==> src/rtl/window_serializer.sv <==
// Parallel-in / serial-out window buffer: captures REG_NUM elements in one cycle and
// streams them out one per handshake, allowing a new window to load on the last beat.
module window_serializer #(
    parameter int unsigned DATA_WIDTH = 16,
    parameter int unsigned REG_NUM    = 25,
    parameter int unsigned IDX_WIDTH  = 5
) (
    input  logic                  clk,
    input  logic                  rst,
    input  logic                  flush,
    input  logic                  load_valid,
    output logic                  load_ready,
    input  logic [DATA_WIDTH-1:0] in_vec [REG_NUM],
    output logic [DATA_WIDTH-1:0] out_data,
    output logic [IDX_WIDTH-1:0]  out_idx,
    output logic                  out_valid,
    input  logic                  out_ready,
    output logic                  out_last,
    output logic [15:0]           win_cnt
);

    typedef enum logic [0:0] {StIdle, StStream} state_e;

    localparam logic [IDX_WIDTH-1:0] LastIdx = IDX_WIDTH'(REG_NUM - 1);

    state_e                state_q;
    logic [IDX_WIDTH-1:0]  idx_q;
    logic [DATA_WIDTH-1:0] buf_q [REG_NUM];
    logic [15:0]           win_cnt_q;
    logic                  out_valid_q;
    logic                  out_last_q;
    logic [DATA_WIDTH-1:0] out_data_q;

    logic                  beat;
    logic                  last_beat;
    logic                  load_acc;
    logic [IDX_WIDTH-1:0]  idx_nxt;

    always_comb begin
        beat      = out_valid_q && out_ready;
        last_beat = beat && out_last_q;
        // The last-element beat frees the buffer, so a new window may land in the same cycle.
        load_ready = !flush && ((state_q == StIdle) || last_beat);
        load_acc   = load_valid && load_ready;
        idx_nxt    = idx_q + 1'b1;
    end

    always_ff @(posedge clk or posedge rst) begin
        if (rst) begin
            state_q     <= StIdle;
            idx_q       <= '0;
            win_cnt_q   <= '0;
            out_valid_q <= 1'b0;
            out_last_q  <= 1'b0;
            out_data_q  <= '0;
            for (int i = 0; i < REG_NUM; i++) begin
                buf_q[i] <= '0;
            end
        end else if (flush) begin
            // Abort only: the buffer keeps its contents and the window is not counted.
            state_q     <= StIdle;
            idx_q       <= '0;
            out_valid_q <= 1'b0;
            out_last_q  <= 1'b0;
        end else if (load_acc) begin
            buf_q       <= in_vec;
            state_q     <= StStream;
            idx_q       <= '0;
            out_valid_q <= 1'b1;
            out_last_q  <= (REG_NUM == 1);
            out_data_q  <= in_vec[0];
            if (last_beat) begin
                win_cnt_q <= win_cnt_q + 16'd1;
            end
        end else if (beat) begin
            if (out_last_q) begin
                win_cnt_q   <= win_cnt_q + 16'd1;
                state_q     <= StIdle;
                idx_q       <= '0;
                out_valid_q <= 1'b0;
                out_last_q  <= 1'b0;
            end else begin
                idx_q      <= idx_nxt;
                out_data_q <= buf_q[idx_nxt];
                out_last_q <= (idx_nxt == LastIdx);
            end
        end
    end

    assign out_data  = out_data_q;
    assign out_idx   = idx_q;
    assign out_valid = out_valid_q;
    assign out_last  = out_last_q;
    assign win_cnt   = win_cnt_q;

endmodule

==> config.mk <==
export PLATFORM = ihp-sg13g2
export DESIGN_NAME = window_serializer
export DESIGN_NICKNAME = d
export VERILOG_FILES = /design/src/rtl/window_serializer.sv
export SDC_FILE = /design/constraint.sdc
export NUM_CORES = 1
export LEC_CHECK = 0
export ABC_AREA = 1
export BUFFER_PORTS_ARGS = -buffer_cell sg13g2_buf_2
export CORE_UTILIZATION = 50
export DETAILED_ROUTE_END_ITERATION = 10
export PLACE_DENSITY = 0.8
export SYNTH_ARGS = -nofsm -noshare
export SYNTH_HDL_FRONTEND = slang
export SYNTH_SLANG_ARGS = --single-unit
==> constraint.sdc <==
create_clock -name clk -period 12.8 [get_ports clk]
set_input_delay 3.84 -clock clk [delete_from_list [all_inputs] [get_ports clk]]
set_output_delay 3.84 -clock clk [all_outputs]
set_load 0.05 [all_outputs]
* Yosys cells after proc, flatten, opt, wreduce, memory -nomap -nowiden
Cells that the tools add are included.
** Word-level totals
- Flip-flop bits (word level) :: 439
- Input port bits :: 405
- Output and inout port bits :: 40
- Word-level logic and storage cells :: 75
** Operators by class
- Add/subtract/negate cells :: 2
- Magnitude comparators :: 1
- Equal/unequal tests :: 3
- Mux-type cells :: 22
- Bitwise logic cells :: 3
- Reductions and logical operators :: 14
** Operators by type and width (count)
- $mux 16 :: 9
- $bmux 16 s5 :: 1
- $mux 5 :: 4
- $add 16x1->16 const B :: 1
- $mux 1 :: 8
- $ge 6x6->1 const B :: 1
- $not 5->6 :: 1
- $reduce_bool 3->1 :: 2
- $add 5x1->5 const B :: 1
- $eq 5x5->1 const B :: 1
- $logic_and 1x1->1 :: 4
- $reduce_and 2->1 :: 2
- $reduce_and 4->1 :: 1
- $reduce_bool 2->1 :: 2
- $reduce_and 3->1 :: 1
- $ne 2x1->1 const B :: 1
- $ne 2x2->1 const B :: 1
- $not 1->1 :: 2
- $logic_not 1->1 :: 1
- $logic_or 1x1->1 :: 1

* Longest topological paths before layout
Gate-level depths: netlist of the first run.
- Word-level depth :: 8
- Gate-level depth with buffers :: 15
- Mapped depth without buffers :: 12

* Worst setup path before layout of the first run
No wires, ideal clock.
- Kind :: input to output
- From :: in flush
- To :: out load_ready
- Arrival :: 4161 ps
- Required time :: 8960 ps
- Slack :: 4799 ps
- Stages :: 2
- Path buffers :: 1
- Cell sequence :: buf_1 -> a21oi_2
** Between the ends
- Word-level cells in the longest chain between the ends :: 2
** Ends and longest elaborated chain
- start: declaration :: line 10 : input logic flush,
- $logic_not 1->1 :: line 43 : load_ready = !flush && ((state_q == StIdle) || last_beat);
- $logic_and 1x1->1 :: line 43
- end: declaration :: line 12 : output logic load_ready,
No other way between the ends.

* Worst setup path after layout of the first run
- From :: in out_ready
- To :: out load_ready
** Between the ends
- Word-level cells in the longest chain between the ends :: 4
** Ends and longest elaborated chain
- start: declaration :: line 17 : input logic out_ready,
- $logic_and 1x1->1 :: line 40 : beat = out_valid_q && out_ready;
- $logic_and 1x1->1 :: line 41 : last_beat = beat && out_last_q;
- $logic_or 1x1->1 :: line 43
- $logic_and 1x1->1 :: line 43
No other way between the ends.

==> results.txt, run 1 <==
----------------------------------------------------
[CTS]
  TritonCTS clock tree ... built
  CTS Root Buffer Type ... sg13g2_buf_8
  Clock Sink Count ... 439
  Clock slew at reported path FFs ... around 0.03 ns
  Clock latency on the worst-skew pair ... roughly 0.35 ns
  Max Buffers Root-to-Sink ... 3
  Total CTS buffers ... 64
  # hold bufs at CTS ... 0
  Number of buffers inserted by post-CTS setup repair ... 0
  Post-CTS sizing ... 0
  Clock H-tree levels ... 3

[Timing]
  Relative slew margins ... between 70% and 80%
  Final setup violation count ... 0
  Achievable frequency ... 124 MHz
  Time the final worst path needs with I/O delays and setup ... approximately 8.1 ns
  Worst clock skew ... about 0.0093 ns
  Total negative slack for setup checks ... 0 ns
  Pins over their fanout limit ... 0
  Final worst setup slack ... approximately 4.7 ns
  Pins over their slew limit ... 0
  Slew at the pin closest to its max-slew limit ... approximately 0.53 ns
  Final hold viol count ... 0
  RSZ-0062 raised after global routing ... no
  Share of the clock period used by the worst path ... 63.1%

[Hold path]
  HP Class ... register to register
  Terminating pin of the worst hold path ... buf_q[260]
  Worst Hold Depth ... 2
  Hold Startpoint ... buf_q[260]

[GRT]
  Number of global-route vias before repair ... 17300
  Pin count of the biggest net entering global routing ... 9
  Total routing usage reported by global routing ... 12.3%
  Overall overflow remaining after global route ... 0
  First-pass GRT wire length ... between 100000 and 150000 µm
  Number of antenna violations at the first check in global routing ... 0

[Drt]
  Remaining design rule violation count ... 0
  Detailed-router iteration count before antenna repair ... 5
  Via density ... around 6.3
  Detail-routed net length per standard cell ... between 30 and 40 µm
  Drt total wl ... 93000 µm
  Overall via count from detail_route ... 16300
  Number of DRC markers after the initial detailed-route iteration ... 1088
  Metal4 Wirelength ... between 3000 and 4000 µm
  Routed wire length on Metal3 ... around 42000 µm
  Remaining antenna violation count after routing ... 0
  Routed length on Metal2 ... about 47000 µm

[Synth]
  Area of the mapped netlist ... around 38000 µm²
  Sequential fraction of the synthesis area ... between 50 and 60%
  Largest cells by area after synthesis ... sg13g2_dfrbpq_1, sg13g2_mux2_1, sg13g2_nand2_1, sg13g2_nand3_1, sg13g2_nor2_1
  List of most frequent post-synthesis cells ... sg13g2_nand2_1, sg13g2_dfrbpq_1, sg13g2_mux2_1
  Most frequent cell after synthesis ... sg13g2_nand2_1
  Flip-flop cell with the highest count after synthesis ... sg13g2_dfrbpq_1
  Syn. warnings ... 1
  Synthesis-stage register bit count ... 439
  Post-Synthesis Mean Instance Area ... 19.3 µm²
  Number of nets produced by synthesis ... between 2000 and 2500
  Cell taking the most area after synthesis ... sg13g2_dfrbpq_1
  Yosys top cell area share ... between 50% and 60%
  Count of unique library cells instantiated by Yosys ... 27
  Gate Count Post-Synth ... 1980

[Layout]
  Fraction of final layout cells sized beyond drive strength 1 ... between 20% and 30%
  Final nets ... about 3000
  Non-Filler Instances ... around 2600
  Count of fill cells added during filler insertion ... 3632
  Area Overhead vs Synth ... 18.1%
  Antenna diode instance count ... 0

[Power and ir drop]
  Total Power ... between 0.004 and 0.005 W
  Power density over cell area ... ~90 nW/µm²
  Maximum resistive drop on vdd ... ~0.0019 V
  Leakage power total ... between 2000 and 2500 nW

[Critical path]
  CP startpoint ... out_ready
  Category of the worst setup path capture point ... output pin
  Crit Reg-Reg Startpoint ... out_last
  Kind of start point of the critical path ... input pin
  Reg-to-reg setup timing slack ... about 9.8 ns
  Kind of critical path ... input pin to output pin
  Arrival time at the worst endpoint ... 4.24 ns
  Maximum fanout encountered on the critical timing path ... 3
  Required time of the critical path ... about 9 ns
  R2r endpoint ... buf_q[243]
  Worst r2r path cells ... 13

[Floorplan]
  Starting Density ... about half
  Io pins ... between 400 and 500
  Die Y ... roughly 310 µm
  Placement Rows ... 72
  Core area ... about 75000 µm²
  Die Footprint ... ~97000 µm²
  Floorplan die width ... around 310 µm
  N_taps ... 0

[Placement]
  Setup WS pre-CTS ... 4.72 ns
  HPWL after detailed placement ... 76900 µm
  Gpl congestion ... about 0.6
  Number of I/O port buffers ... around 440
  DP Cell Count ... between 2000 and 3000

[Outcome]
  Status ... finished, final reports clean

[Run]
  Number of max-cap violations ... 0

----------------------------------------------------
-- placed cells by master (no fill, tap or decap), types with 2 or more instances in the layout --
master | synthesis | routed
sg13g2_nand4_1 | 3 | 3
sg13g2_xnor2_1 | 14 | 14
sg13g2_inv_4 | 3 | 3
sg13g2_dfrbpq_1 | 439 | 439
sg13g2_nor2b_1 | 23 | 23
sg13g2_xor2_1 | 2 | 2
sg13g2_a22oi_1 | 31 | 31
sg13g2_buf_1 | 17 | 246
sg13g2_a21oi_1 | 53 | 53
sg13g2_o21ai_1 | 42 | 42
sg13g2_nor2_1 | 101 | 101
sg13g2_mux2_1 | 360 | 360
sg13g2_nand2_1 | 511 | 511
sg13g2_nor2_2 | 4 | 4
sg13g2_buf_16 | 0 | 56
sg13g2_buf_2 | 58 | 444
sg13g2_nor3_2 | 3 | 3
sg13g2_inv_1 | 52 | 53
sg13g2_nand2_2 | 4 | 4
sg13g2_nand3_1 | 190 | 190
sg13g2_inv_2 | 7 | 7
sg13g2_buf_8 | 21 | 9
-- worst max path at each step --
stage	to	slack (ns)	cells past startpoint
floorplan	buf_q[0]	1.37	1
global placement	load_ready	4.72	4
detailed placement	load_ready	4.72	4
CTS	load_ready	4.72	4
global route	load_ready	4.68	4
finish	load_ready	4.72	4
-- critical path, cell delays in order --
cell and delay, ns:
sg13g2_buf_2 0.07, sg13g2_nand2_1 0.09, sg13g2_a21oi_2 0.09, sg13g2_buf_2 0.16
-- report_power, final --
group,total (W),switching [W],internal [W]
Combinational,0.000718,0.000426,0.000292
Sequential,0.00225,0.0000959,0.00215
Clock,0.00107,0.000385,0.000683
-- registers in the layout, summed over array words and instances (netlist names) --
| signal | cells |
|---|---|
| buf_q | 400 |
| out_data | 16 |
| win_cnt | 16 |
| out_idx | 5 |
| out_last | 1 |
| out_valid | 1 |
-- cells by family after synthesis --
kind of cell | count (synthesis) | share of synthesized area, %
AND/OR/NAND/NOR | 842 | 17.2
flip-flops | 439 | 56.4
buffers and inverters | 196 | 5.46
multiplexers | 360 | 17.1
AO/OA/AOI/OAI | 127 | 3.18
XOR/XNOR | 16 | 0.609
-- routing by layer --
layer | up-vias | global-route usage, % | part of all wire [%]
Metal5 | - | 0 | 0.0022
Metal4 | 2 | 0.547 | 3.8
Metal3 | 403 | 19.7 | 45
Metal2 | 7710 | 29.9 | 51
Metal1 | 8234 | - | -
-- per-stage QoR --
stage | area, µm² | hold WS (ns) | utilization, %
5_1_grt | 45000 | 0.303 | 60.1
2_1_floorplan | 38100 | 0.266 | -
4_1_cts | 45000 | 0.290 | 60.1
3_3_place_gp | 42300 | 0.270 | 56.4
3_5_place_dp | 42300 | 0.280 | 56.4
6_report | 45000 | 0.290 | 60.1
-- cell type report --
type | instances | area, µm² | area share, %
Clock inverter | 1 | 5.44 | 0.0121
Multi-Input combinational cell | 1345 | 14600 | 32.3
Timing Repair Buffer | 690 | 5810 | 12.9
Inverter | 63 | 401 | 0.890
Sequential cell | 439 | 21500 | 47.8
Clock buffer | 65 | 2750 | 6.11
Power figures use the tool's default switching activity.
==> run 2, diff against run 1 <==
--- a/config.mk
+++ b/config.mk
@@ -5,7 +5,7 @@
 export SDC_FILE = /design/constraint.sdc
 export NUM_CORES = 1
 export LEC_CHECK = 0
-export ABC_AREA = 1
+export ABC_AREA = 0
 export BUFFER_PORTS_ARGS = -buffer_cell sg13g2_buf_2
 export CORE_UTILIZATION = 50
 export DETAILED_ROUTE_END_ITERATION = 10
==> constraint.sdc (replaced) <==
create_clock -name clk -period 7.9 [get_ports clk]
set_input_delay 2.37 -clock clk [delete_from_list [all_inputs] [get_ports clk]]
set_output_delay 2.37 -clock clk [all_outputs]
set_load 0.05 [all_outputs]
==> run 2 against run 1 <==
Worst setup slack got worse by 2.1 ns. Area after synthesis is 4.3% lower. Via count is 18% lower. Clock power is 62% higher. Register-to-register slack lost 4.5 ns. Clock-buffer cell count stayed put. Sequential share of layout area up 1.5 points. Combinational power grew 15%. Critical path depth did not move. First-iteration DRC count decreased by 37%.
==> results.txt, run 2 <==
----------------------------------------------------
[Outcome]
  Status ... finished, final reports clean

[Critical path]
  Arrival time at the worst endpoint ... 2.87 ns (-1.37 ns)
  Required time of the critical path ... 5.53 ns (-3.43 ns)
  Worst path top cell family by delay ... buffers and inverters
  Stages on the worst setup path ... 4 (unchanged)
  Worst setup path end ... load_ready
  Cell repeated most along the worst path ... sg13g2_buf_2
  Slowest CP cell ... sg13g2_buf_2
  Worst path bufs/invs ... 2 (unchanged)
  Kind of start point of the critical path ... input pin
  Reg-to-reg setup timing slack ... 5.31 ns (-4.46 ns)
  Maximum fanout encountered on the critical timing path ... 4 (+1)
  CP startpoint ... out_ready
  Crit Reg-Reg Startpoint ... out_idx[0]
  Category of the worst setup path capture point ... output pin
  Cell Chain, Critical Path ... buf_2 -> nand2_1 -> a21oi_1 -> buf_2
  Worst r2r path cells ... 10 (-3)
  Biggest cell delay along the critical path ... 0.18 ns (+0.02 ns)
  R2r endpoint ... out_data[13]
  Kind of critical path ... input pin to output pin

[Floorplan]
  Starting Density ... 50.4% (-0.47 points)
  Die Y ... 305 µm (-2.0%)
  Placement Rows ... 71 (-1.4%)
  Die Footprint ... 93100 µm² (-3.9%)
  N_taps ... 0 (unchanged)
  Io pins ... 445 (unchanged)
  Core area ... 72400 µm² (-3.5%)
  Floorplan die width ... 305 µm (-2.0%)

[Layout]
  Footprint of the multi-input gates ... 13800 µm² (-5.0%)
  FF/Latch Area ... 21500 µm² (unchanged)
  Final std cell area, no fill ... 43700 µm² (-3.0%)
  Area Overhead vs Synth ... 19.7%
  Antenna diode instance count ... 0 (unchanged)
  Flip-flop count of the largest register after layout ... 400 (unchanged)
  Register containing the most flip-flops in the final layout ... buf_q
  Final nets ... 2399 (-20%)
  Fraction of final layout cells sized beyond drive strength 1 ... 25.8% (+5.3 points)
  Commonest cells after routing, fill and taps aside ... sg13g2_buf_2, sg13g2_dfrbpq_1, sg13g2_mux2_1, sg13g2_buf_1, sg13g2_mux4_1
  Most common cell after layout, fill and taps aside ... sg13g2_buf_2
  Count of fill cells added during filler insertion ... 3364 (-7.4%)

[Drt]
  Remaining antenna violation count after routing ... 0 (unchanged)
  Detailed-router iteration count before antenna repair ... 4 (-1)
  Overall via count from detail_route ... 13400 (-18%)
  Number of DRC markers after the initial detailed-route iteration ... 681 (-37%)
  Remaining design rule violation count ... 0 (unchanged)
  Drt total wl ... 84700 µm (-8.9%)
  Detail-routed net length per standard cell ... 42.5 µm (+19%)
  Via density ... 6.71 (+6.8%)

[Timing]
  Pins over their slew limit ... 0 (unchanged)
  Achievable frequency ... about 190 MHz
  Final worst setup slack ... 2.66 ns (-2.06 ns)
  Pins over their fanout limit ... 0 (unchanged)
  Total negative slack for setup checks ... 0 ns (unchanged)
  Final hold viol count ... 0 (unchanged)
  Share of the clock period used by the worst path ... approximately two thirds
  RSZ-0062 raised after global routing ... no
  Worst clock skew ... 0.0116 ns (+0.00229 ns)
  Slew at the pin closest to its max-slew limit ... 0.616 ns (+0.0902 ns)
  Relative slew margins ... 75.4% (-3.6 points)
  Final setup violation count ... 0 (unchanged)
  Tightest hold margin ... 0.289 ns (-0.000852 ns)
  Time the final worst path needs with I/O delays and setup ... between 5 and 6 ns

[Synth]
  Gate Count Post-Synth ... 1389 (-30%)
  Synthesis-stage register bit count ... 439 (unchanged)
  Syn. warnings ... 1 (unchanged)
  Sequential fraction of the synthesis area ... 58.9% (+2.6 points)
  Count of unique library cells instantiated by Yosys ... 31 (+15%)
  Yosys top cell area share ... 58.9% (+2.6 points)
  List of most frequent post-synthesis cells ... sg13g2_dfrbpq_1, sg13g2_mux2_1, sg13g2_mux4_1
  Area of the mapped netlist ... 36500 µm² (-4.3%)
  Cell taking the most area after synthesis ... sg13g2_dfrbpq_1
  Most frequent cell after synthesis ... sg13g2_dfrbpq_1
  Post-Synthesis Mean Instance Area ... 26.3 µm² (+36%)
  Number of nets produced by synthesis ... 1794 (-25%)
  Flip-flop cell with the highest count after synthesis ... sg13g2_dfrbpq_1
  Largest cells by area after synthesis ... sg13g2_dfrbpq_1, sg13g2_mux2_1, sg13g2_mux4_1, sg13g2_o21ai_1, sg13g2_buf_2

[Placement]
  Setup WS pre-CTS ... 2.67 ns (-2.05 ns)
  Gpl congestion ... 0.616 (+5.3%)
  Placed inst area ... 40900 µm² (-3.2%)
  Number of I/O port buffers ... 444 (unchanged)
  HPWL after detailed placement ... 69800 µm (-9.2%)

[CTS]
  Post-CTS sizing ... 0 (unchanged)
  Total CTS buffers ... 64 (unchanged)
  Clock slew at reported path FFs ... 0.03 ns (about the same)
  # hold bufs at CTS ... 0 (unchanged)
  Max Buffers Root-to-Sink ... 3 (unchanged)
  Number of buffers inserted by post-CTS setup repair ... 0 (unchanged)
  Clock H-tree levels ... 3 (unchanged)
  CTS Root Buffer Type ... sg13g2_buf_8
  Clock Sink Count ... 439 (unchanged)
  Clock latency on the worst-skew pair ... 0.35 ns (about the same)
  TritonCTS clock tree ... built

[Power and ir drop]
  Internal power contribution ... 0.00505 W (+62%)
  Maximum resistive drop on vdd ... 0.00177 V (-7.9%)
  Leakage power total ... 2160 nW (-3.2%)
  Sequential power share ... 58.6% (+2.9 points)
  Proportion of power drawn by the clock network ... 28.0% (+1.5 points)
  Portion of total power attributed to combinational logic ... 13.4% (-4.4 points)
  Switching power as a share of total power ... 18.3% (-4.2 points)
  Switching power total ... 0.00113 W (+25%)
  Power density over cell area ... 142 nW/µm² (+58%)

[Hold path]
  Hold Startpoint ... win_cnt[15]
  HP Class ... register to register

[GRT]
  First-pass GRT wire length ... 121000 µm (-11%)
  Pin count of the biggest net entering global routing ... 9 (unchanged)
  Total routing usage reported by global routing ... 11.5% (-0.73 points)
  Overall overflow remaining after global route ... 0 (unchanged)
  Number of global-route vias before repair ... 14700 (-15%)
  Number of antenna violations at the first check in global routing ... 0 (unchanged)

[Run]
  Number of max-cap violations ... 0 (unchanged)

----------------------------------------------------
run 2: changes by cell type after synthesis, sizes merged, moves of 22 or more:
cell	previous run	this run
mux4	0	79
inv	63	12
nand3	190	22
nand2	515	48
mux2	360	429
o21ai	42	70
nor2	105	12
buf	133	111
run 2: area by class of cell:
| class | count | area share [%] |
|---|---|---|
| multi-input cells | 827 | 31.7 |
| clock inverters | 1 | 0.0125 |
| inverters | 12 | 0.154 |
| flip-flops and latches | 439 | 49.2 |
| clock buffers | 65 | 6.30 |
| repair buffers | 650 | 12.6 |
run 2: how the worst min path moves through the flow:
stage	endpoint	slack, ns	cells past startpoint
CTS	win_cnt[15]	0.29	1
detailed placement	win_cnt[15]	0.28	1
floorplan	buf_q[193]	0.28	2
finish	win_cnt[15]	0.29	1
global route	win_cnt[15]	0.31	1
global placement	win_cnt[15]	0.27	1
run 2: metal layers:
metal | global-route usage (%) | vias to the layer above | wire (µm)
Metal1 | - | 6741 | -
Metal2 | 27.8 | 6474 | 44600
Metal3 | 19.1 | 163 | 39100
Metal4 | 0.0183 | 0 | 1050
Metal5 | 0 | - | 0
run 2: worst reg2reg max path: stages, from the launching register on:
cell and delay (ns):
sg13g2_dfrbpq_1 0.28, sg13g2_buf_1 0.19, sg13g2_buf_1 0.26, sg13g2_buf_1 0.30, sg13g2_buf_1 0.31, sg13g2_buf_1 0.36, sg13g2_mux4_1 0.38, sg13g2_mux2_1 0.15
sg13g2_o21ai_1 0.08, sg13g2_nand2b_1 0.09, sg13g2_o21ai_1 0.06
run 2: cell families after synthesis:
logic type | share of synthesized area [%]
XOR/XNOR | 0.835
multiplexers | 29.6
flip-flops | 58.9
AND/OR/NAND/NOR | 3.40
buffers and inverters | 3.16
AO/OA/AOI/OAI | 4.08
run 2: power by group through the flow:
stage | Combinational [W] | Sequential [W] | Clock [W]
2_1_floorplan | 0.000549 | 0.00366 | 0
3_3_place_gp | 0.000805 | 0.00363 | 0
3_5_place_dp | 0.000819 | 0.00365 | 0
4_1_cts | 0.000827 | 0.00362 | 0.00174
5_1_grt | 0.000882 | 0.00365 | 0.00181
6_report | 0.000828 | 0.00362 | 0.00173
run 2: stage by stage:
step                      utilization [%]  power, W  std cells
after floorplan                         -   0.00421       1389
after global placement               56.5   0.00444       1928
after detailed placement             56.5   0.00446       1928
after CTS                            60.3   0.00619       1994
after global routing                 60.3   0.00635       1994
final                                60.3   0.00618       1994
